This run uses the IHP SG13G2 PDK with a modified .lib file. The gates' delay, capacitance and power values were changed, so the results differ from those of the original IHP SG13G2. The other PDK files (.lef, .gds, wire RC) are unchanged.

## src/rtl/video_pattern_gen.sv

```systemverilog
// Board-side video source for snn_rgb: raster timing plus four test patterns.
// Every output is registered, so position (x,y) appears one cycle after the counters hold it.
module video_pattern_gen #(
  parameter int H_RES   = 640,
  parameter int V_RES   = 480,
  parameter int H_BLANK = 100,
  parameter int V_BLANK = 10
) (
  input  logic        clk,
  input  logic        reset_n,
  input  logic        enable,
  input  logic [1:0]  mode,
  input  logic [7:0]  solid_r,
  input  logic [7:0]  solid_g,
  input  logic [7:0]  solid_b,
  output logic        vs_out,
  output logic        hs_out,
  output logic        de_out,
  output logic [7:0]  r_out,
  output logic [7:0]  g_out,
  output logic [7:0]  b_out,
  output logic        frame_done,
  output logic [15:0] frame_cnt,
  output logic        active
);
  localparam int H_TOT = H_RES + H_BLANK;
  localparam int V_TOT = V_RES + V_BLANK;
  localparam int XW    = $clog2(H_TOT);
  localparam int YW    = (V_TOT > 2) ? $clog2(V_TOT) : 1;
  localparam int BAR_W = H_RES / 8;
  localparam logic [XW-1:0] X_LAST = XW'(H_TOT - 1);
  localparam logic [YW-1:0] Y_LAST = YW'(V_TOT - 1);

  typedef enum logic {ST_IDLE, ST_RUN} state_t;
  typedef enum logic [1:0] {PAT_GRADIENT, PAT_BARS, PAT_SOLID, PAT_CHECKER} pattern_t;

  state_t        state_q, state_d;
  logic [XW-1:0] x_q, x_d;
  logic [YW-1:0] y_q, y_d;
  pattern_t      mode_q, mode_d;
  logic [23:0]   solid_q, solid_d;
  logic          vs_q, vs_d, hs_q, hs_d, de_q, de_d;
  logic [23:0]   rgb_q, rgb_d;
  logic          frame_done_q, frame_done_d;
  logic [15:0]   frame_cnt_q, frame_cnt_d;
  logic          active_q, active_d;

  logic [7:0]  x8, y8, grad_r;
  logic [2:0]  bar_idx;
  logic [23:0] pix;

  // Pattern value for the current counter position; blanking is masked later.
  always_comb begin
    x8      = 8'(x_q);
    y8      = 8'(y_q);
    grad_r  = x8 + y8;
    bar_idx = 3'(x_q / XW'(BAR_W));
    pix     = '0;
    unique case (mode_q)
      PAT_GRADIENT: pix = {grad_r, x8[6:0], 1'b0, y8[6:0], 1'b0};
      // Bar order white..black maps to R=~idx[1], G=~idx[2], B=~idx[0].
      PAT_BARS:     pix = {{8{~bar_idx[1]}}, {8{~bar_idx[2]}}, {8{~bar_idx[0]}}};
      PAT_SOLID:    pix = solid_q;
      PAT_CHECKER:  pix = {24{x8[3] ^ y8[3]}};
    endcase
  end

  // NOTE: every signal assigned in this block gets a default first, so no path leaves a latch.
  always_comb begin
    state_d      = state_q;
    x_d          = x_q;
    y_d          = y_q;
    mode_d       = mode_q;
    solid_d      = solid_q;
    vs_d         = 1'b0;
    hs_d         = 1'b0;
    de_d         = 1'b0;
    rgb_d        = '0;
    frame_done_d = 1'b0;
    active_d     = (state_q == ST_RUN);
    frame_cnt_d  = frame_cnt_q + 16'(frame_done_q);
    unique case (state_q)
      ST_IDLE: begin
        x_d = '0;
        y_d = '0;
        if (enable) begin
          state_d = ST_RUN;
          mode_d  = pattern_t'(mode);
          solid_d = {solid_r, solid_g, solid_b};
        end
      end
      ST_RUN: begin
        vs_d  = (y_q == '0);
        hs_d  = (x_q < XW'(H_RES));
        de_d  = hs_d && (y_q < YW'(V_RES));
        rgb_d = de_d ? pix : '0;
        if (x_q != X_LAST) begin
          x_d = x_q + 1'b1;
        end else begin
          x_d = '0;
          if (y_q != Y_LAST) begin
            y_d = y_q + 1'b1;
          end else begin
            // Frame boundary: the only place enable, mode and colour are looked at.
            y_d          = '0;
            frame_done_d = 1'b1;
            if (enable) begin
              mode_d  = pattern_t'(mode);
              solid_d = {solid_r, solid_g, solid_b};
            end else begin
              state_d = ST_IDLE;
            end
          end
        end
      end
    endcase
  end

  // NOTE: reset is synchronous and state uses non-blocking assignments only.
  always_ff @(posedge clk) begin
    if (!reset_n) begin
      state_q      <= ST_IDLE;
      x_q          <= '0;
      y_q          <= '0;
      mode_q       <= PAT_GRADIENT;
      solid_q      <= '0;
      vs_q         <= 1'b0;
      hs_q         <= 1'b0;
      de_q         <= 1'b0;
      rgb_q        <= '0;
      frame_done_q <= 1'b0;
      frame_cnt_q  <= '0;
      active_q     <= 1'b0;
    end else begin
      state_q      <= state_d;
      x_q          <= x_d;
      y_q          <= y_d;
      mode_q       <= mode_d;
      solid_q      <= solid_d;
      vs_q         <= vs_d;
      hs_q         <= hs_d;
      de_q         <= de_d;
      rgb_q        <= rgb_d;
      frame_done_q <= frame_done_d;
      frame_cnt_q  <= frame_cnt_d;
      active_q     <= active_d;
    end
  end

  assign vs_out                 = vs_q;
  assign hs_out                 = hs_q;
  assign de_out                 = de_q;
  assign {r_out, g_out, b_out}  = rgb_q;
  assign frame_done             = frame_done_q;
  assign frame_cnt              = frame_cnt_q;
  assign active                 = active_q;

endmodule

```

## config.mk

```make
export PLATFORM = ihp-sg13g2
export DESIGN_NAME = video_pattern_gen
export DESIGN_NICKNAME = d
export VERILOG_FILES = /design/src/rtl/video_pattern_gen.sv
export SDC_FILE = /design/constraint.sdc
export NUM_CORES = 1
export LEC_CHECK = 0
export BUFFER_PORTS_ARGS = -buffer_cell sg13g2_buf_1
export CELL_PAD_IN_SITES_DETAIL_PLACEMENT = 1
export CELL_PAD_IN_SITES_GLOBAL_PLACEMENT = 1
export CORE_ASPECT_RATIO = 0.75
export CORE_UTILIZATION = 40
export CTS_CLUSTER_DIAMETER = 200
export CTS_CLUSTER_SIZE = 8
export DETAILED_ROUTE_END_ITERATION = 16
export HOLD_SLACK_MARGIN = 0.12
export LIB_FILES = /design/modified/sg13g2_stdcell_typ_1p20V_25C.lib
export PLACE_DENSITY_LB_ADDON = 0.1
export REMOVE_ABC_BUFFERS = 1
export SYNTH_ARGS = -nofsm -noshare
export SYNTH_HDL_FRONTEND = slang
export SYNTH_SLANG_ARGS = --single-unit
export TNS_END_PERCENT = 10
```

## constraint.sdc

```tcl
create_clock -name clk -period 5.6 [get_ports clk]
set_input_delay 0.28 -clock clk [delete_from_list [all_inputs] [get_ports clk]]
set_output_delay 0.28 -clock clk [all_outputs]
set_load 0.02 [all_outputs]
```

## ihp-sg13g2_excerpts/config.mk

```make
# Some lines of ihp-sg13g2/config.mk
# The design's config.mk overrides what is set with ?=.
export DONT_USE_CELLS += \
sg13g2_lgcp_1 \
sg13g2_sighold \
sg13g2_slgcp_1 \
sg13g2_dfrbp_2
export MIN_ROUTING_LAYER    ?= Metal2
export MAX_ROUTING_LAYER    ?= Metal5
```

## ihp-sg13g2_excerpts/tech.lef

```lef
# Some lines of ihp-sg13g2/lef/sg13g2_tech.lef
LAYER Metal2
  TYPE ROUTING ;
  DIRECTION VERTICAL ;
  PITCH 0.48 ;
  WIDTH 0.20 ;
END Metal2
LAYER Metal3
  TYPE ROUTING ;
  DIRECTION HORIZONTAL ;
  PITCH 0.42 ;
  WIDTH 0.20 ;
END Metal3
LAYER Metal4
  TYPE ROUTING ;
  DIRECTION VERTICAL ;
  PITCH 0.48 ;
  WIDTH 0.20 ;
END Metal4
LAYER Metal5
  TYPE ROUTING ;
  DIRECTION HORIZONTAL ;
  PITCH 0.42 ;
  WIDTH 0.20 ;
END Metal5
# Some lines of ihp-sg13g2/lef/sg13g2_stdcell.lef
SITE CoreSite
  CLASS CORE ;
  SIZE 0.48 BY 3.78 ;
END CoreSite
```

## ihp-sg13g2_excerpts/setRC.tcl

```tcl
# Some lines of ihp-sg13g2/setRC.tcl
# Resistance in kohm and capacitance in pF, per um of wire. Final timing uses extracted values instead.
set_layer_rc -layer Metal2 -resistance 2.53519E-03 -capacitance 1.69121E-04
set_layer_rc -layer Metal3 -resistance 1.54329E-03 -capacitance 1.82832E-04
set_layer_rc -layer Metal4 -resistance 6.31424E-04 -capacitance 1.66454E-04
set_layer_rc -layer Metal5 -resistance 6.84051E-04 -capacitance 8.57431E-05
set_wire_rc -signal -resistance 2.07259E-03 -capacitance 1.73072E-04
set_wire_rc -clock -resistance 2.48603E-03 -capacitance 1.44812E-04
```

## ihp-sg13g2_excerpts/modified/cells.lib

```liberty
/* modified .lib: these are not the original PDK's values */
/* An excerpt, not the whole library; the values are the modified ones that the flow read. Cells:
   for some kinds of gate, the type with the most instances after synthesis (run 1). Some cells of
   the worst setup path after synthesis (run 1) are included. Delay tables are given for some arcs
   of that path, cut to the rows and columns near its slews and loads. Where several tables fit an
   arc's edges, the slowest sets its delay; tables that set no delay on this path are left out. The
   other tables are samples, cut to their first index points. Other cells, attributes and tables are
   omitted. */
/* /design/modified/sg13g2_stdcell_typ_1p20V_25C.lib (modified) */
library (sg13g2_stdcell_typ_1p20V_25C) {
  delay_model : table_lookup;
  capacitive_load_unit (1,pf);
  leakage_power_unit : "1pW";
  time_unit : "1ns";
  voltage_unit : "1V";
  nom_voltage : 1.2;
  power_lut_template (POWER_7x7ds1) {
    variable_1 : input_transition_time;
    variable_2 : total_output_net_capacitance;
  }
  lu_table_template (TIMING_DELAY_7x7ds1) {
    variable_1 : input_net_transition;
    variable_2 : total_output_net_capacitance;
  }
  power_lut_template (passive_POWER_7x1ds1) {
    variable_1 : input_transition_time;
  }
  cell (sg13g2_a21oi_1) {
    area : 9.072;
    cell_leakage_power : 96.1607;
    pin (Y) {
      direction : "output";
      function : "!((A1*A2)+B1)";
      timing () {
        related_pin : "A1";
        timing_sense : negative_unate;
        timing_type : combinational;
        cell_rise (TIMING_DELAY_7x7ds1) {
          index_1 ("0.0186, 0.0966, 0.174");
          index_2 ("0.001, 0.0234");
          values ( \
            "0.0792782, 0.302008", \
            "0.122775, 0.356864", \
            "0.146585, 0.402984" \
          );
        }
      }
      internal_power () {
        related_pin : "B1";
        rise_power (POWER_7x7ds1) {
          index_1 ("0.0186, 0.0966");
          index_2 ("0.001, 0.0234");
          values ( \
            "0.00130082, 0.00156036", \
            "0.00126634, 0.00141601" \
          );
        }
      }
    }
    pin (A1) {
      direction : "input";
      capacitance : 0.00322489;
      rise_capacitance : 0.00319493;
      fall_capacitance : 0.00325485;
    }
    pin (A2) {
      direction : "input";
      capacitance : 0.00326295;
      rise_capacitance : 0.00331253;
      fall_capacitance : 0.00321338;
    }
    pin (B1) {
      direction : "input";
      capacitance : 0.00307977;
      rise_capacitance : 0.00315522;
      fall_capacitance : 0.00300434;
    }
  }
  cell (sg13g2_and2_1) {
    area : 9.072;
    cell_leakage_power : 187.15;
    pin (X) {
      direction : "output";
      function : "(A*B)";
    }
    pin (A) {
      direction : "input";
      capacitance : 0.00216118;
      rise_capacitance : 0.00216271;
      fall_capacitance : 0.00215963;
    }
    pin (B) {
      direction : "input";
      capacitance : 0.0021557;
      rise_capacitance : 0.00220107;
      fall_capacitance : 0.00211033;
    }
  }
  cell (sg13g2_and4_1) {
    area : 14.5152;
    pin (X) {
      direction : "output";
      function : "(A*B*C*D)";
      timing () {
        related_pin : "B";
        timing_sense : positive_unate;
        timing_type : combinational;
        cell_rise (TIMING_DELAY_7x7ds1) {
          index_1 ("0.174, 0.3294");
          index_2 ("0.001, 0.0234, 0.039");
          values ( \
            "0.250978, 0.369073, 0.432489", \
            "0.301751, 0.423947, 0.487851" \
          );
        }
      }
    }
    pin (A) {
      direction : "input";
      capacitance : 0.0020143;
      rise_capacitance : 0.00200294;
      fall_capacitance : 0.00202567;
    }
    pin (B) {
      direction : "input";
      capacitance : 0.00212142;
      rise_capacitance : 0.00215072;
      fall_capacitance : 0.00209211;
    }
    pin (C) {
      direction : "input";
      capacitance : 0.00211751;
      rise_capacitance : 0.00215472;
      fall_capacitance : 0.0020803;
    }
    pin (D) {
      direction : "input";
      capacitance : 0.00212428;
      rise_capacitance : 0.00216951;
      fall_capacitance : 0.00207903;
    }
  }
  cell (sg13g2_buf_1) {
    area : 7.2576;
    cell_leakage_power : 153.341;
    pin (X) {
      direction : "output";
      function : "A";
      timing () {
        related_pin : "A";
        timing_sense : positive_unate;
        timing_type : combinational;
        cell_rise (TIMING_DELAY_7x7ds1) {
          index_1 ("0.0186, 0.0966, 0.174");
          index_2 ("0.001, 0.0234");
          values ( \
            "0.0442338, 0.10263", \
            "0.0738471, 0.132813", \
            "0.0923713, 0.151993" \
          );
        }
      }
    }
    pin (A) {
      direction : "input";
      capacitance : 0.00276134;
      rise_capacitance : 0.00279713;
      fall_capacitance : 0.00272554;
    }
  }
  cell (sg13g2_dfrbpq_1) {
    area : 48.9888;
    cell_leakage_power : 377.782;
    pin (Q) {
      direction : "output";
      function : "IQ";
      timing () {
        related_pin : "CLK";
        timing_sense : non_unate;
        timing_type : rising_edge;
        cell_rise (TIMING_DELAY_7x7ds1) {
          index_1 ("0.0186, 0.0966");
          index_2 ("0.0234, 0.039, 0.0648");
          values ( \
            "0.361136, 0.431741, 0.548889", \
            "0.423314, 0.494108, 0.610673" \
          );
        }
      }
    }
    pin (CLK) {
      direction : "input";
      capacitance : 0.00254811;
      rise_capacitance : 0.0027318;
      fall_capacitance : 0.00233379;
      internal_power () {
        rise_power (passive_POWER_7x1ds1) {
          index_1 ("0.0186, 0.0966");
          values ( \
            "0.00773276, 0.00746235" \
          );
        }
      }
    }
    pin (D) {
      direction : "input";
      capacitance : 0.00130605;
      rise_capacitance : 0.00129677;
      fall_capacitance : 0.00131534;
    }
    pin (RESET_B) {
      direction : "input";
      capacitance : 0.00467973;
      rise_capacitance : 0.00468886;
      fall_capacitance : 0.00467211;
    }
    ff (IQ,IQN) {
      clear : "RESET_B'";
      clocked_on : "CLK";
      next_state : "D";
    }
  }
  cell (sg13g2_inv_1) {
    area : 5.4432;
    cell_leakage_power : 58.593;
    pin (Y) {
      direction : "output";
      function : "!(A)";
      timing () {
        related_pin : "A";
        timing_sense : negative_unate;
        timing_type : combinational;
        cell_rise (TIMING_DELAY_7x7ds1) {
          index_1 ("0.0186, 0.0966, 0.174");
          index_2 ("0.001, 0.0234");
          values ( \
            "0.0300245, 0.123949", \
            "0.0581568, 0.185973", \
            "0.0722106, 0.235104" \
          );
        }
      }
    }
    pin (A) {
      direction : "input";
      capacitance : 0.00349829;
      rise_capacitance : 0.00356142;
      fall_capacitance : 0.00343517;
    }
  }
  cell (sg13g2_mux2_1) {
    area : 18.144;
    cell_leakage_power : 310.387;
    pin (X) {
      direction : "output";
      function : "(!S*A0)+(S*A1)";
      timing () {
        related_pin : "A0";
        timing_sense : positive_unate;
        timing_type : combinational;
        cell_rise (TIMING_DELAY_7x7ds1) {
          index_1 ("0.0186, 0.0966");
          index_2 ("0.001, 0.0234, 0.039");
          values ( \
            "0.131419, 0.248891, 0.322731", \
            "0.190493, 0.30852, 0.38252" \
          );
        }
      }
    }
    pin (A0) {
      direction : "input";
      capacitance : 0.00239127;
      rise_capacitance : 0.00242779;
      fall_capacitance : 0.00235475;
    }
    pin (A1) {
      direction : "input";
      capacitance : 0.00248076;
      rise_capacitance : 0.00251713;
      fall_capacitance : 0.0024444;
    }
    pin (S) {
      direction : "input";
      capacitance : 0.00434327;
      rise_capacitance : 0.00438307;
      fall_capacitance : 0.00430347;
    }
  }
  cell (sg13g2_nand2_1) {
    area : 7.2576;
    cell_leakage_power : 70.6837;
    pin (Y) {
      direction : "output";
      function : "!(A*B)";
      internal_power () {
        related_pin : "B";
        rise_power (POWER_7x7ds1) {
          index_1 ("0.0186, 0.0966, 0.174");
          index_2 ("0.001, 0.0234");
          values ( \
            "0.00172634, 0.00185691", \
            "0.00159133, 0.00173643", \
            "0.00169429, 0.00168186" \
          );
        }
      }
    }
    pin (A) {
      direction : "input";
      capacitance : 0.00297251;
      rise_capacitance : 0.00301547;
      fall_capacitance : 0.00292955;
    }
    pin (B) {
      direction : "input";
      capacitance : 0.00306746;
      rise_capacitance : 0.00318891;
      fall_capacitance : 0.00294601;
    }
  }
  cell (sg13g2_nand3_1) {
    area : 9.072;
    pin (Y) {
      direction : "output";
      function : "!(A*B*C)";
      timing () {
        related_pin : "C";
        timing_sense : negative_unate;
        timing_type : combinational;
        cell_fall (TIMING_DELAY_7x7ds1) {
          index_1 ("0.0966, 0.174, 0.3294");
          index_2 ("0.001, 0.0234");
          values ( \
            "0.120195, 0.324456", \
            "0.144839, 0.362765", \
            "0.178711, 0.428372" \
          );
        }
      }
    }
    pin (A) {
      direction : "input";
      capacitance : 0.00296616;
      rise_capacitance : 0.00300321;
      fall_capacitance : 0.00292911;
    }
    pin (B) {
      direction : "input";
      capacitance : 0.00309977;
      rise_capacitance : 0.00320836;
      fall_capacitance : 0.00299119;
    }
    pin (C) {
      direction : "input";
      capacitance : 0.00306855;
      rise_capacitance : 0.00319326;
      fall_capacitance : 0.00294383;
    }
  }
  cell (sg13g2_nor2_1) {
    area : 7.2576;
    cell_leakage_power : 110.288;
    pin (Y) {
      direction : "output";
      function : "!(A+B)";
      timing () {
        related_pin : "B";
        timing_sense : negative_unate;
        timing_type : combinational;
        cell_fall (TIMING_DELAY_7x7ds1) {
          index_1 ("0.0186, 0.0966, 0.174");
          index_2 ("0.001, 0.0234");
          values ( \
            "0.0223775, 0.0752154", \
            "0.0440604, 0.122177", \
            "0.0556345, 0.15724" \
          );
        }
      }
    }
    pin (A) {
      direction : "input";
      capacitance : 0.00282783;
      rise_capacitance : 0.00280133;
      fall_capacitance : 0.00285434;
    }
    pin (B) {
      direction : "input";
      capacitance : 0.00271473;
      rise_capacitance : 0.00278328;
      fall_capacitance : 0.00264617;
    }
  }
  cell (sg13g2_o21ai_1) {
    area : 9.072;
    cell_leakage_power : 106.378;
    pin (Y) {
      direction : "output";
      function : "!((A1+A2)*B1)";
      timing () {
        related_pin : "A1";
        timing_sense : negative_unate;
        timing_type : combinational;
        cell_rise (TIMING_DELAY_7x7ds1) {
          index_1 ("0.0186, 0.0966, 0.174");
          index_2 ("0.001, 0.0234");
          values ( \
            "0.0775361, 0.259407", \
            "0.110604, 0.296997", \
            "0.132105, 0.329167" \
          );
        }
      }
    }
    pin (A1) {
      direction : "input";
      capacitance : 0.00323669;
      rise_capacitance : 0.00332561;
      fall_capacitance : 0.00314776;
    }
    pin (A2) {
      direction : "input";
      capacitance : 0.00320698;
      rise_capacitance : 0.00338644;
      fall_capacitance : 0.00302751;
    }
    pin (B1) {
      direction : "input";
      capacitance : 0.00308124;
      rise_capacitance : 0.00316764;
      fall_capacitance : 0.00299485;
    }
  }
  cell (sg13g2_or2_1) {
    area : 9.072;
    cell_leakage_power : 159.704;
    pin (X) {
      direction : "output";
      function : "(A+B)";
      timing () {
        related_pin : "A";
        timing_sense : positive_unate;
        timing_type : combinational;
        cell_rise (TIMING_DELAY_7x7ds1) {
          index_1 ("0.0186, 0.0966, 0.174");
          index_2 ("0.001, 0.0234, 0.039");
          values ( \
            "0.0738404, 0.160267, 0.217164", \
            "0.122525, 0.209637, 0.266603", \
            "0.153921, 0.242172, 0.299085" \
          );
        }
      }
    }
    pin (A) {
      direction : "input";
      capacitance : 0.00241938;
      rise_capacitance : 0.00241011;
      fall_capacitance : 0.00242863;
    }
    pin (B) {
      direction : "input";
      capacitance : 0.00225118;
      rise_capacitance : 0.00230198;
      fall_capacitance : 0.00220036;
    }
  }
  cell (sg13g2_tiehi) {
    area : 7.2576;
    cell_leakage_power : 77.8086;
    pin (L_HI) {
      direction : "output";
      function : "1";
    }
  }
  cell (sg13g2_xnor2_1) {
    area : 14.5152;
    cell_leakage_power : 181.133;
    pin (Y) {
      direction : "output";
      function : "!(A^B)";
      timing () {
        related_pin : "B";
        timing_sense : positive_unate;
        timing_type : combinational;
        when : "A";
        cell_rise (TIMING_DELAY_7x7ds1) {
          index_1 ("0.0186, 0.0966, 0.174");
          index_2 ("0.001, 0.0234");
          values ( \
            "0.082367, 0.163224", \
            "0.121401, 0.204081", \
            "0.147232, 0.230994" \
          );
        }
      }
    }
    pin (A) {
      direction : "input";
      capacitance : 0.00685858;
      rise_capacitance : 0.00689908;
      fall_capacitance : 0.00681809;
    }
    pin (B) {
      direction : "input";
      capacitance : 0.00620774;
      rise_capacitance : 0.00623372;
      fall_capacitance : 0.00618175;
    }
  }
}
```

The following results are with the modified .lib, not the original.
## Word-level counts from Yosys, hierarchy flattened

Index checks and enable logic that the tools add are counted.
W data, S select, Z words.

- Flip-flop bits (word level): 91
- Output and inout port bits: 45
- Logic and storage cells: 58

- Add/subtract/negate cells: 4
- Div/mod/pow operators: 1
- Order comparisons: 2
- Eq/ne operators: 7
- Multiplexer cells: 19
- Bitwise gates (word level): 6
- Reduce and logical (&&, ||, !) cells: 7

Operators by type and width:

| kind | count |
|---|---|
| $pmux W24 S4 | 1 |
| $mux W24 | 3 |
| $pmux W24 S2 | 1 |
| $pmux W10 S2 | 1 |
| $mux W9 | 2 |
| $pmux W9 S2 | 1 |
| $add A16 B1 Y16 | 1 |
| $add A10 B1 Y10 const B | 1 |
| $div A10 B7 Y10 const B | 1 |
| $lt A10 B10 Y1 const B | 1 |
| $mux W10 | 1 |
| $ne A10 B10 Y1 const B | 1 |
| $add A9 B1 Y9 const B | 1 |
| $logic_not A9 Y1 | 1 |
| $lt A9 B9 Y1 const B | 1 |
| $ne A9 B9 Y1 const B | 1 |
| $add A8 B8 Y8 | 1 |
| $mux W2 | 3 |
| $not A1 Y1 | 5 |
| $eq A2 B2 Y1 const B | 2 |
| $mux W1 | 4 |
| $ne A2 B2 Y1 const B | 2 |
| $pmux W2 S2 | 1 |
| $reduce_and A2 Y1 | 2 |
| other kinds (7) | 7 |

## Depth between registers and ports, before layout

Gate-level depths: netlist (run 1).

- Depth after elaboration: 4
- Mapped depth: 10
- Mapped depth without buffers: 7

## Worst setup path before layout (run 1)

OpenSTA, ideal clock, no wires.

- Kind: flip-flop to flip-flop
- Start: register frame_cnt_q[0] (netlist: frame_cnt[0])
- End: register frame_cnt_q[15] (netlist: frame_cnt[15])
- Setup time: 0.201 ns
- Arrival time: 1.908 ns
- Required time: 5.399 ns
- Setup slack: 3.491 ns
- Cell stages (with the launch flop): 9
- Buffers on the path: 1
- Cell sequence: dfrbpq_1 -> and4_1 -> buf_1 -> nand4_1 -> nor3_1 -> nand3_1 -> nor2_1 -> xnor2_1 -> nor2_1

- Word-level cells in the longest chain between the ends: 1

RTL lines:

| item | RTL line | text |
|---|---|---|
| start, declared | 45 | `logic [15:0] frame_cnt_q, frame_cnt_d;` |
| start signal, assigned | 145 | `frame_cnt_q <= frame_cnt_d;` |
| $add A16 B1 Y16 | 81 | `frame_cnt_d = frame_cnt_q + 16'(frame_done_q);` |

Every way passes these cells.
A chain may end at the register's enable or synchronous reset.

## Worst setup path in the final report (run 1)

- Start: register x_q[6]
- End: register solid_q[8]

- Word-level cells in the longest chain between the ends: 3

RTL lines:

| item | RTL line | text |
|---|---|---|
| start, declared | 38 | `logic [XW-1:0] x_q, x_d;` |
| start signal, assigned | 123 | `x_q <= '0;` |
| start signal, assigned | 136 | `x_q <= x_d;` |
| $ne A10 B10 Y1 | 97 | `if (x_q != X_LAST) begin` |
| $ne A2 B2 Y1 (no source line) | n/a |  |
| $reduce_and A2 Y1 (no source line) | n/a |  |
| end signal, assigned | 139 | `solid_q <= solid_d;` |
| end, declared | 41 | `logic [23:0] solid_q, solid_d;` |

Every way passes these cells.

## Use of the excerpt's cells after synthesis (run 1)

Instances and area:

| library cell | count | area (µm²) |
|---|---|---|
| dfrbpq_1 | 91 | 4458.0 |
| nand2_1 | 69 | 500.8 |
| a21oi_1 | 64 | 580.6 |
| nor2_1 | 49 | 355.6 |
| o21ai_1 | 32 | 290.3 |
| buf_1 | 30 | 217.7 |
| xnor2_1 | 28 | 406.4 |
| inv_1 | 19 | 103.4 |
| nand3_1 | 13 | 117.9 |
| mux2_1 | 8 | 145.2 |
| and2_1 | 8 | 72.6 |
| or2_1 | 5 | 45.4 |
| and4_1 | 2 | 29.0 |
| tiehi | 1 | 7.3 |
| types not in the excerpt (16) | 109 | 1229.9 |
| all cells | 528 | 8560.1 |

## Slew, load and delay along the worst setup path after synthesis (run 1)

OpenSTA, ideal clock, no wires.

- Kind: flip-flop to flip-flop
- Clock arrival at the launching flip-flop: 0.0000 ns

Arc by arc:

| library cell | pins | edge in and out | input slew (ns) | fanout | load (pF) | arc delay (ns) |
|---|---|---|---|---|---|---|
| dfrbpq_1 | CLK -> Q | rise -> rise | 0.0000 | 5 | 0.0348 | 0.3978 |
| and4_1 | B -> X | rise -> rise | 0.2424 | 1 | 0.0028 | 0.2829 |
| buf_1 | A -> X | rise -> rise | 0.0604 | 4 | 0.0158 | 0.0990 |
| nand4_1 | D -> Y | rise -> fall | 0.0662 | 4 | 0.0143 | 0.2977 |
| nor3_1 | B -> Y | fall -> rise | 0.3152 | 4 | 0.0158 | 0.2956 |
| nand3_1 | C -> Y | rise -> fall | 0.2631 | 2 | 0.0090 | 0.2488 |
| nor2_1 | A -> Y | fall -> rise | 0.1929 | 1 | 0.0062 | 0.1193 |
| xnor2_1 | B -> Y | rise -> rise | 0.0900 | 1 | 0.0028 | 0.1247 |
| nor2_1 | B -> Y | rise -> fall | 0.0865 | 1 | 0.0013 | 0.0423 |

- Arrival time: 1.9082 ns
- Required time: 5.3994 ns
- Setup slack: 3.4912 ns

The following results are with the modified .lib, not the original.
==> results.ini, run 1 <==
[run_status]
run_status=complete, but fails checks
violations=max-fanout violations

[drt]
firstDrtPassIters=4
wl_um=17100
top_layer=Metal4
drtAntennaViolNets=0
route.detailed.wl_per_inst_um=24.1
vias=3774
drc_errors=0
avgViaCountPerCell=5.32
drtIter0Drc=156
routed-wl-metal4_um=139
drt-metal2-wl_um=9390
wl_metal3_um=7590

[critical_path]
critPathMaxStageDelay_ps=610
rrSetupSlack_ps=2460
r2r_start=x_q[6]
critPathArrivalTime_ps=3180
crit_path_end_kind=flip-flop
worst-path-buf-inv=4
path_class=reg -> reg
startpoint_type=flip-flop
crit_family=simple AND/OR/NAND/NOR gates
critPathSlowestCell=a21oi_1
path_common_cell=buf_1
crit_required_ps=5640
crit_fanout=8
timing.rr.end=solid_q[8]
crit_chain=nand3_1 -> nor4_2 -> nand4_1 -> a21oi_1 -> buf_1 -> buf_1 -> buf_1 -> buf_1 -> nand2_1 -> a21oi_1
r2r_cells=10

[hold_path]
hp-class=in -> reg
holdCritStartpoint=solid_r[7]
hold_depth=3
hold_end=solid_q[23]

[yosys]
syn-mean-instance-area_um2=16.2
ys_types=30
yosysWarnings=1
netlist_instances=528
ys_seq_area_share_pct=52.1
ys_ff_latch=91
synth_area_mm2=0.00856

[pwr]
leakage_uw=0.816
swShare_pct=22.5
power_uw=1160
p_clk_share_pct=40.0
p_per_area_mw_per_mm2=111
netSwitchingPower_uw=261
p_seq_share_pct=55.0
comb_power_share_pct=5.1
ir_worst_vdd_v=0.00317
p_int_uw=899

[timing]
period_share_pct=56.0
hold_violations=0
slew_viol_final=0
worst_pin_slew_ps=602
setup_viol=0
fmax_mhz=319
rsz0062_at_grt=false
finClkSkew_ps=9.30
fin_ws_ps=2460
drv_fanout=1
relSlewSlack_pct=76.0
finalSetupTns_ps=0
fin_crit_ps=3140

[clocking]
cts_max_level=4
numCtsBuffers=17
clk_path_buf_depth=2
clkSinkCount=91
ctsHoldBuffers=0
path_clk_slew_ps=30
cts_resized=0
tritoncts=built
clk_latency_ps=290
cts_root_buf=buf_8
cts_setup_buffers=0

[placed_design]
place_congestion=0.467
dp_hpwl_um=13500
port_buffers=73
post-place-ws_ps=2460

[layout]
final_nets=736
ff_latch_area_mm2=0.00446
syn_to_final_growth_pct=22.4
fin_util_pct=49.8
layout_commonest_cell=buf_1
diodes=0
drive_gt1_share_pct=2.68
layout_common_cells=114 x buf_1, 91 x dfrbpq_1, 91 x tiehi, 69 x nand2_1, 64 x a21oi_1
multi_input_area_mm2=0.00368
fill_cells=1460

[floorplan]
die_w_um=204
fp-row-count=33
tap_cells=0
num_io_pins=74
core_area_mm2=0.0210
initial_core_util_pct=40.7
die_area_mm2=0.0330
die_h_um=162

[global_routing]
track_usage_pct=7.35
grt_max_degree=17
grt-ovfl-total=0
antenna_found_initial=0
grt_pass1_wl_um=27800
grt_pass1_vias=4252

[run]
maxCapViolations=0

## worst max path at each step
stage | start | end | cells past startpoint
finish | x_q[6] | solid_q[8] | 10
floorplan | x_q[6] | mode_q[1] | 6
global route | x_q[6] | solid_q[19] | 10
CTS | x_q[6] | solid_q[19] | 10
detailed placement | x_q[6] | solid_q[14] | 10
global placement | x_q[6] | solid_q[14] | 10
## layer usage
layer	up-vias	global-route usage, %
Metal5	-	0
Metal4	0	0
Metal3	26	11.7
Metal2	1663	18.5
Metal1	2085	-
## synth_stat cells
| master | number | area (µm²) |
|---|---|---|
| inv_1 | 19 | 103 |
| xnor2_1 | 28 | 406 |
| mux2_1 | 8 | 145 |
| and4_1 | 2 | 29.0 |
| buf_2 | 6 | 54.4 |
| nand4_1 | 5 | 54.4 |
| nor4_2 | 1 | 21.8 |
| nand3_1 | 13 | 118 |
| xor2_1 | 16 | 232 |
| a221oi_1 | 5 | 72.6 |
| a21oi_1 | 64 | 581 |
| or2_1 | 5 | 45.4 |
| nor2_1 | 49 | 356 |
| dfrbpq_1 | 91 | 4460 |
| a22oi_1 | 6 | 65.1 |
| or3_1 | 3 | 38.1 |
| nor2b_1 | 7 | 63.5 |
| a21o_1 | 5 | 63.5 |
| and2_1 | 8 | 72.6 |
| mux4_1 | 1 | 38.1 |
| nand2_1 | 69 | 501 |
| nor4_1 | 2 | 21.8 |
| nand3b_1 | 3 | 38.1 |
| a21oi_2 | 1 | 14.5 |
| nor3_1 | 6 | 54.4 |
| tiehi | 1 | 7.26 |
| o21ai_1 | 32 | 290 |
| nand2b_1 | 39 | 354 |
| buf_1 | 30 | 218 |
| buf_4 | 3 | 43.5 |
## layout make-up
cell class	instances	share of cell area (%)
sequential	91	42.6
multi-input combinational	378	35.1
timing repair buffer	109	7.55
clock buffer	22	7.50
tie	91	6.31
inverter	19	0.987
## worst register-to-register path: cells and delay by family, from the launching register on
family | cells | stage delay [ps]
AOI/OAI and AO/OA | 2 | 760
buffers and inverters | 4 | 630
DFF | 1 | 450
and+or+nand+nor | 4 | 1050
## state kept, by name (all words and copies together), names as in the netlist
name,cells
frame_cnt,16
vs_out,1
x_q,10
active_d,1
frame_done,1
hs_out,1
y_q,9
rgb_q,24
solid_q,24
active,1
mode_q,2
de_out,1
## cell families (layout without fill, tap and decap cells)
logic type      count (synthesis)  after routing  share of synthesized area [%]
flops                          91             91                           52.1
mux                             9              9                           2.14
compound gates                113            113                           12.7
other cells                     1             91                         0.0848
xor+xnor                       44             44                           7.46
simple gates                  212            212                           20.6
buf+inv                        58            150                           4.90
## power groups by stage
stage	registers, µW	clock network, µW	logic (µW)
floorplan	646	0	38.8
global placement	643	0	57.7
detailed placement	643	0	58.7
CTS	638	477	59.3
global route	639	504	68.5
finish	638	464	58.7
## stage by stage
stage	cells	area, µm²	hold WS (ps)
final	710	10500	242
after floorplan	579	8900	430
after detailed placement	688	9690	507
after global routing	710	10500	223
after global placement	688	9690	478
after CTS	710	10500	230
No activity file was read; power rests on OpenSTA's default activity.
==> run 2: changes to the inputs <==
Clock period 5.6 ns to 2.9 ns, I/O delays scaled along.
The following results are with the modified .lib, not the original.
==> results.ini, run 2 (synthesis results as in run 1) <==
[run_status]
run_status=complete, but fails checks  ; unchanged
violations=max-fanout violations  ; unchanged

[floorplan]
num_io_pins=74  ; unchanged
die_h_um=162  ; unchanged
core_area_mm2=0.0210  ; unchanged
die_area_mm2=0.0330  ; unchanged
tap_cells=0  ; unchanged
fp-row-count=33  ; unchanged
initial_core_util_pct=40.7  ; unchanged
die_w_um=204  ; unchanged

[critical_path]
path_class=reg -> reg  ; unchanged
cp-startpoint=x_q[2]  ; was x_q[6]
critPathArrivalTime_ps=2730  ; was 3180 ps
r2r_start=x_q[2]  ; was x_q[6]
rrSetupSlack_ps=240  ; was 2460 ps
crit_fanout=8  ; unchanged
crit_required_ps=2960  ; was 5640 ps
startpoint_type=flip-flop  ; unchanged
crit_path_end_kind=flip-flop  ; unchanged

[timing]
whs_ps=134  ; was 242 ps
hold_violations=0  ; unchanged
fin_ws_ps=237  ; was 2460 ps
slew_viol_final=0  ; unchanged
drv_fanout=1  ; unchanged
relSlewSlack_pct=82.7  ; was 76.0%
finClkSkew_ps=6.74  ; was 9.30 ps
fmax_mhz=375  ; was 319 MHz
setup_viol=0  ; unchanged
period_share_pct=91.8  ; was 56.0%
fin_crit_ps=2660  ; was 3140 ps
worst_pin_slew_ps=433  ; was 602 ps

[global_routing]
grt-ovfl-total=0  ; unchanged
grt_pass1_vias=4335  ; was 4252
grt_max_degree=17  ; unchanged
track_usage_pct=7.57  ; was 7.35%
grt_pass1_wl_um=28600  ; was 27800 µm
antenna_found_initial=0  ; unchanged

[pwr]
leakage_uw=0.785  ; was 0.816 µW
p_per_area_mw_per_mm2=206  ; was 111 mW/mm²
ir_worst_vdd_v=0.0190  ; was 0.00317 V

[layout]
layout_commonest_cell=buf_1  ; unchanged
final_nets=770  ; was 736
final_area_mm2=0.0109  ; was 0.0105 mm²
fin_util_pct=52.0  ; was 49.8%
diodes=0  ; unchanged
syn_to_final_growth_pct=27.6  ; was 22.4%
layout_common_cells=126 x buf_1, 91 x dfrbpq_1, 91 x tiehi, 69 x nand2_1, 63 x a21oi_1  ; was 114 x buf_1, 91 x dfrbpq_1, 91 x tiehi, 69 x nand2_1, 64 x a21oi_1
drive_gt1_share_pct=2.69  ; was 2.68%

[placed_design]
place_area_mm2=0.00976  ; was 0.00969 mm²
dp_hpwl_um=14100  ; was 13500 µm
port_buffers=73  ; unchanged
place_congestion=0.474  ; was 0.467
post-place-ws_ps=27.4  ; was 2460 ps

[hold_path]
hp-class=in -> reg  ; unchanged
holdCritStartpoint=solid_r[2]  ; was solid_r[7]

[drt]
drtIter0Drc=133  ; was 156
firstDrtPassIters=4  ; unchanged
wl_um=17700  ; was 17100 µm
vias=3932  ; was 3774
drtAntennaViolNets=0  ; unchanged
avgViaCountPerCell=5.28  ; was 5.32
drc_errors=0  ; unchanged
route.detailed.wl_per_inst_um=23.9  ; was 24.1 µm

[clocking]
clkSinkCount=91  ; unchanged
cts_root_buf=buf_8  ; unchanged
numCtsBuffers=17  ; unchanged
cts_max_level=4  ; unchanged
tritoncts=built  ; unchanged
path_clk_slew_ps=30  ; about the same
clk_latency_ps=290  ; about the same
clk_path_buf_depth=2  ; unchanged

[run]
maxCapViolations=0  ; unchanged

run 2: changes by cell type in the layout (fill, tap and decap cells not counted), sizes merged:
cell / before / now
buf: 131 / 143
dlygate4sd3: 0 / 22
run 2: layer usage:
layer / vias up / wire (µm) / GRT usage, %
Metal1: 2157 / - / -
Metal2: 1745 / 9980 / 19.4
Metal3: 28 / 7650 / 11.7
Metal4: 2 / 91 / 0.0411
Metal5: - / 29 / 0
run 2: power breakdown:
group          internal [µW]  switching (µW)
Clock                    482             409
Sequential              1220            12.0
Combinational           43.1            84.6
Total                   1750             505
run 2: metrics by stage:
step	total power, µW	std cells	TNS [ps]
floorplan	1320	579	-21830
global placement	1350	698	0
detailed placement	1360	698	0
CTS	2280	742	0
global route	2350	744	-455
finish	2250	744	0
run 2: cell type report:
class / instances / area [µm²]
multi-input combinational: 378 / 3680
timing repair buffer: 143 / 1240
tie: 91 / 660
inverter: 19 / 103
fill: 1449 / 10100
clock buffer: 22 / 786
sequential: 91 / 4460
run 2: worst paths after layout:
path | endpoint | depth (start not counted)
worst min-delay path | solid_q[18] | 3
worst min register to register | frame_cnt[15] | 2
worst max register to register | solid_q[16] | 11
worst max-delay path | solid_q[16] | 11
run 2: what timing repair did:
item / 4_1_cts / 5_1_grt
hold buffers: 22 / 0
setup endpoints to repair: 0 / 24
gates resized for setup: 0 / 1
setup buffers: 0 / 2
endpoints found under the hold margin: 22 / 0
run 2: critical path, stage by stage (launching register included):
cell and delay (ps):
dfrbpq_1 410, inv_1 210, nand3b_1 260, nor4_2 220, nand4_1 250, buf_1 140
a21oi_2 180, buf_1 150, buf_1 160, buf_1 150, nand2b_1 160, a21oi_1 130
==> run 3: changes to the inputs <==
Settings changed: CTS_BUF_LIST set to sg13g2_buf_4 sg13g2_buf_8.
The following results are with the modified .lib, not the original.
==> results.ini, run 3 (synthesis results as in run 1) <==
[floorplan]
die_h_um=162  ; unchanged
die_area_mm2=0.0330  ; unchanged
initial_core_util_pct=40.7  ; unchanged
tap_cells=0  ; unchanged
die_w_um=204  ; unchanged
core_area_mm2=0.0210  ; unchanged
fp-row-count=33  ; unchanged
num_io_pins=74  ; unchanged

[global_routing]
grt_max_degree=17  ; unchanged
antenna_found_initial=0  ; unchanged
grt_pass1_vias=4242  ; was 4335
track_usage_pct=7.42  ; was 7.57%
grt-ovfl-total=0  ; unchanged
grt_pass1_wl_um=28100  ; was 28600 µm

[clocking]
ctsHoldBuffers=0  ; was 22
clkSinkCount=91  ; unchanged
clk_path_buf_depth=2  ; unchanged
path_clk_slew_ps=30  ; about the same
tritoncts=built  ; unchanged
clk_latency_ps=220  ; was 290 ps
numCtsBuffers=17  ; unchanged
cts_max_level=4  ; unchanged
cts_root_buf=buf_8  ; unchanged

[placed_design]
dp_hpwl_um=14100  ; unchanged
place_congestion=0.474  ; unchanged
port_buffers=73  ; unchanged

[layout]
diodes=0  ; unchanged
layout_commonest_cell=buf_1  ; unchanged
drive_gt1_share_pct=2.77  ; was 2.69%
layout_common_cells=122 x buf_1, 91 x dfrbpq_1, 91 x tiehi, 69 x nand2_1, 63 x a21oi_1  ; was 126 x buf_1, 91 x dfrbpq_1, 91 x tiehi, 69 x nand2_1, 63 x a21oi_1
final_nets=749  ; was 770
syn_to_final_growth_pct=19.4  ; was 27.6%

[timing]
hold_violations=0  ; unchanged
drv_fanout=1  ; unchanged
period_share_pct=90.5  ; was 91.8%
setup_viol=0  ; unchanged
relSlewSlack_pct=82.1  ; was 82.7%
fin_crit_ps=2630  ; was 2660 ps
slew_viol_final=0  ; unchanged
finClkSkew_ps=6.88  ; was 6.74 ps
worst_pin_slew_ps=450  ; was 433 ps
whs_ps=176  ; was 134 ps
fmax_mhz=381  ; was 375 MHz

[pwr]
p_seq_share_pct=64.2  ; was 54.7%
p_int_uw=1500  ; was 1750 µW
p_clk_share_pct=29.8  ; was 39.6%
netSwitchingPower_uw=419  ; was 505 µW
ir_worst_vdd_v=0.0125  ; was 0.0190 V
comb_power_share_pct=6.0  ; was 5.7%
p_per_area_mw_per_mm2=188  ; was 206 mW/mm²
swShare_pct=21.8  ; was 22.5%
leakage_uw=0.818  ; was 0.785 µW
power_uw=1920  ; was 2250 µW

[critical_path]
crit_chain=inv_1 -> nand3b_1 -> buf_1 -> nor4_2 -> nand4_1 -> buf_1 -> a21oi_2 -> buf_1 -> buf_1 -> buf_1 -> nand2b_1 -> a21oi_1  ; was inv_1 -> nand3b_1 -> nor4_2 -> nand4_1 -> buf_1 -> a21oi_2 -> buf_1 -> buf_1 -> buf_1 -> nand2b_1 -> a21oi_1
crit_path_end_kind=flip-flop  ; unchanged
crit_required_ps=2890  ; was 2960 ps
worstSetupEndpoint=solid_q[16]  ; unchanged
crit_fanout=8  ; unchanged
r2r_cells=12  ; was 11
rrSetupSlack_ps=270  ; was 240 ps
cp-startpoint=x_q[2]  ; unchanged
path_class=reg -> reg  ; unchanged
critPathMaxStageDelay_ps=410  ; about the same
path_common_cell=buf_1  ; unchanged
timing.rr.end=solid_q[16]  ; unchanged
critPathSlowestCell=dfrbpq_1  ; unchanged
startpoint_type=flip-flop  ; unchanged
r2r_start=x_q[2]  ; unchanged
critPathArrivalTime_ps=2620  ; was 2730 ps

[run_status]
run_status=complete, but fails checks  ; unchanged
violations=max-fanout violations  ; unchanged

[run]
maxCapViolations=0  ; unchanged

[drt]
vias=3866  ; was 3932
drtIter0Drc=180  ; was 133
wl_metal3_um=7580  ; was 7650 µm
routed-wl-metal4_um=215  ; was 91 µm
drt-metal2-wl_um=9630  ; was 9980 µm
drc_errors=0  ; unchanged
avgViaCountPerCell=5.35  ; was 5.28
firstDrtPassIters=4  ; unchanged
route.detailed.wl_per_inst_um=24.1  ; was 23.9 µm
wl_um=17400  ; was 17700 µm
drtAntennaViolNets=0  ; unchanged

[hold_path]
hold_depth=3  ; unchanged
hp-class=in -> reg  ; unchanged

## run 3: what timing repair did
action	4_1_cts	5_1_grt
gates resized for setup	0	1
setup buffers	0	3
endpoints found under the setup margin	0	24
## run 3: power groups by stage
stage	Combinational, µW	Clock [µW]	Sequential, µW
after floorplan	74.9	0	1250
after global placement	112	0	1240
after detailed placement	116	0	1240
after CTS	117	596	1230
after global routing	135	645	1230
final	116	571	1230
## run 3: worst min-delay path by stage
| stage | start | endpoint |
|---|---|---|
| finish | solid_r[5] | solid_q[21] |
| global route | solid_b[0] | solid_q[0] |
| CTS | solid_r[1] | solid_q[17] |
| detailed placement | solid_r[1] | solid_q[17] |
| global placement | solid_g[2] | solid_q[10] |
| floorplan | reset_n | frame_cnt[14] |
## run 3: per-layer routing
layer   share of wire [%]  vias to the layer above  GRT usage (%)
Metal4                1.2                        0              0
Metal1                  -                     2116              -
Metal5                  0                        -              0
Metal2                 55                     1713           19.0
Metal3                 43                       37           11.5
## run 3: worst max-delay path: cells and delay by family (launching register included)
family                 cells  cell delay [ps]
AO/OA/AOI/OAI              2              310
AND/OR/NAND/NOR            4              770
buffers and inverters      6              910
flip-flops                 1              410
## run 3: area by class of cell
type	instances	area (µm²)
Inverter	19	103
Multi-Input combinational cell	378	3680
Clock buffer	17	401
Sequential cell	91	4460
Fill cell	1503	10800
Timing Repair Buffer	122	885
Tie cell	91	660
Clock inverter	5	27.2
## run 3: per-stage QoR
stage	cells	TNS, ps	util, %	worst slack, ps	instance area, µm²
2_1_floorplan	579	-21830	-	-864	8900
3_3_place_gp	698	0	46.4	156	9760
3_5_place_dp	698	0	46.4	27.4	9760
4_1_cts	720	0	48.5	9.21	10200
5_1_grt	723	-81.6	48.6	-32.4	10200
6_report	723	0	48.6	275	10200
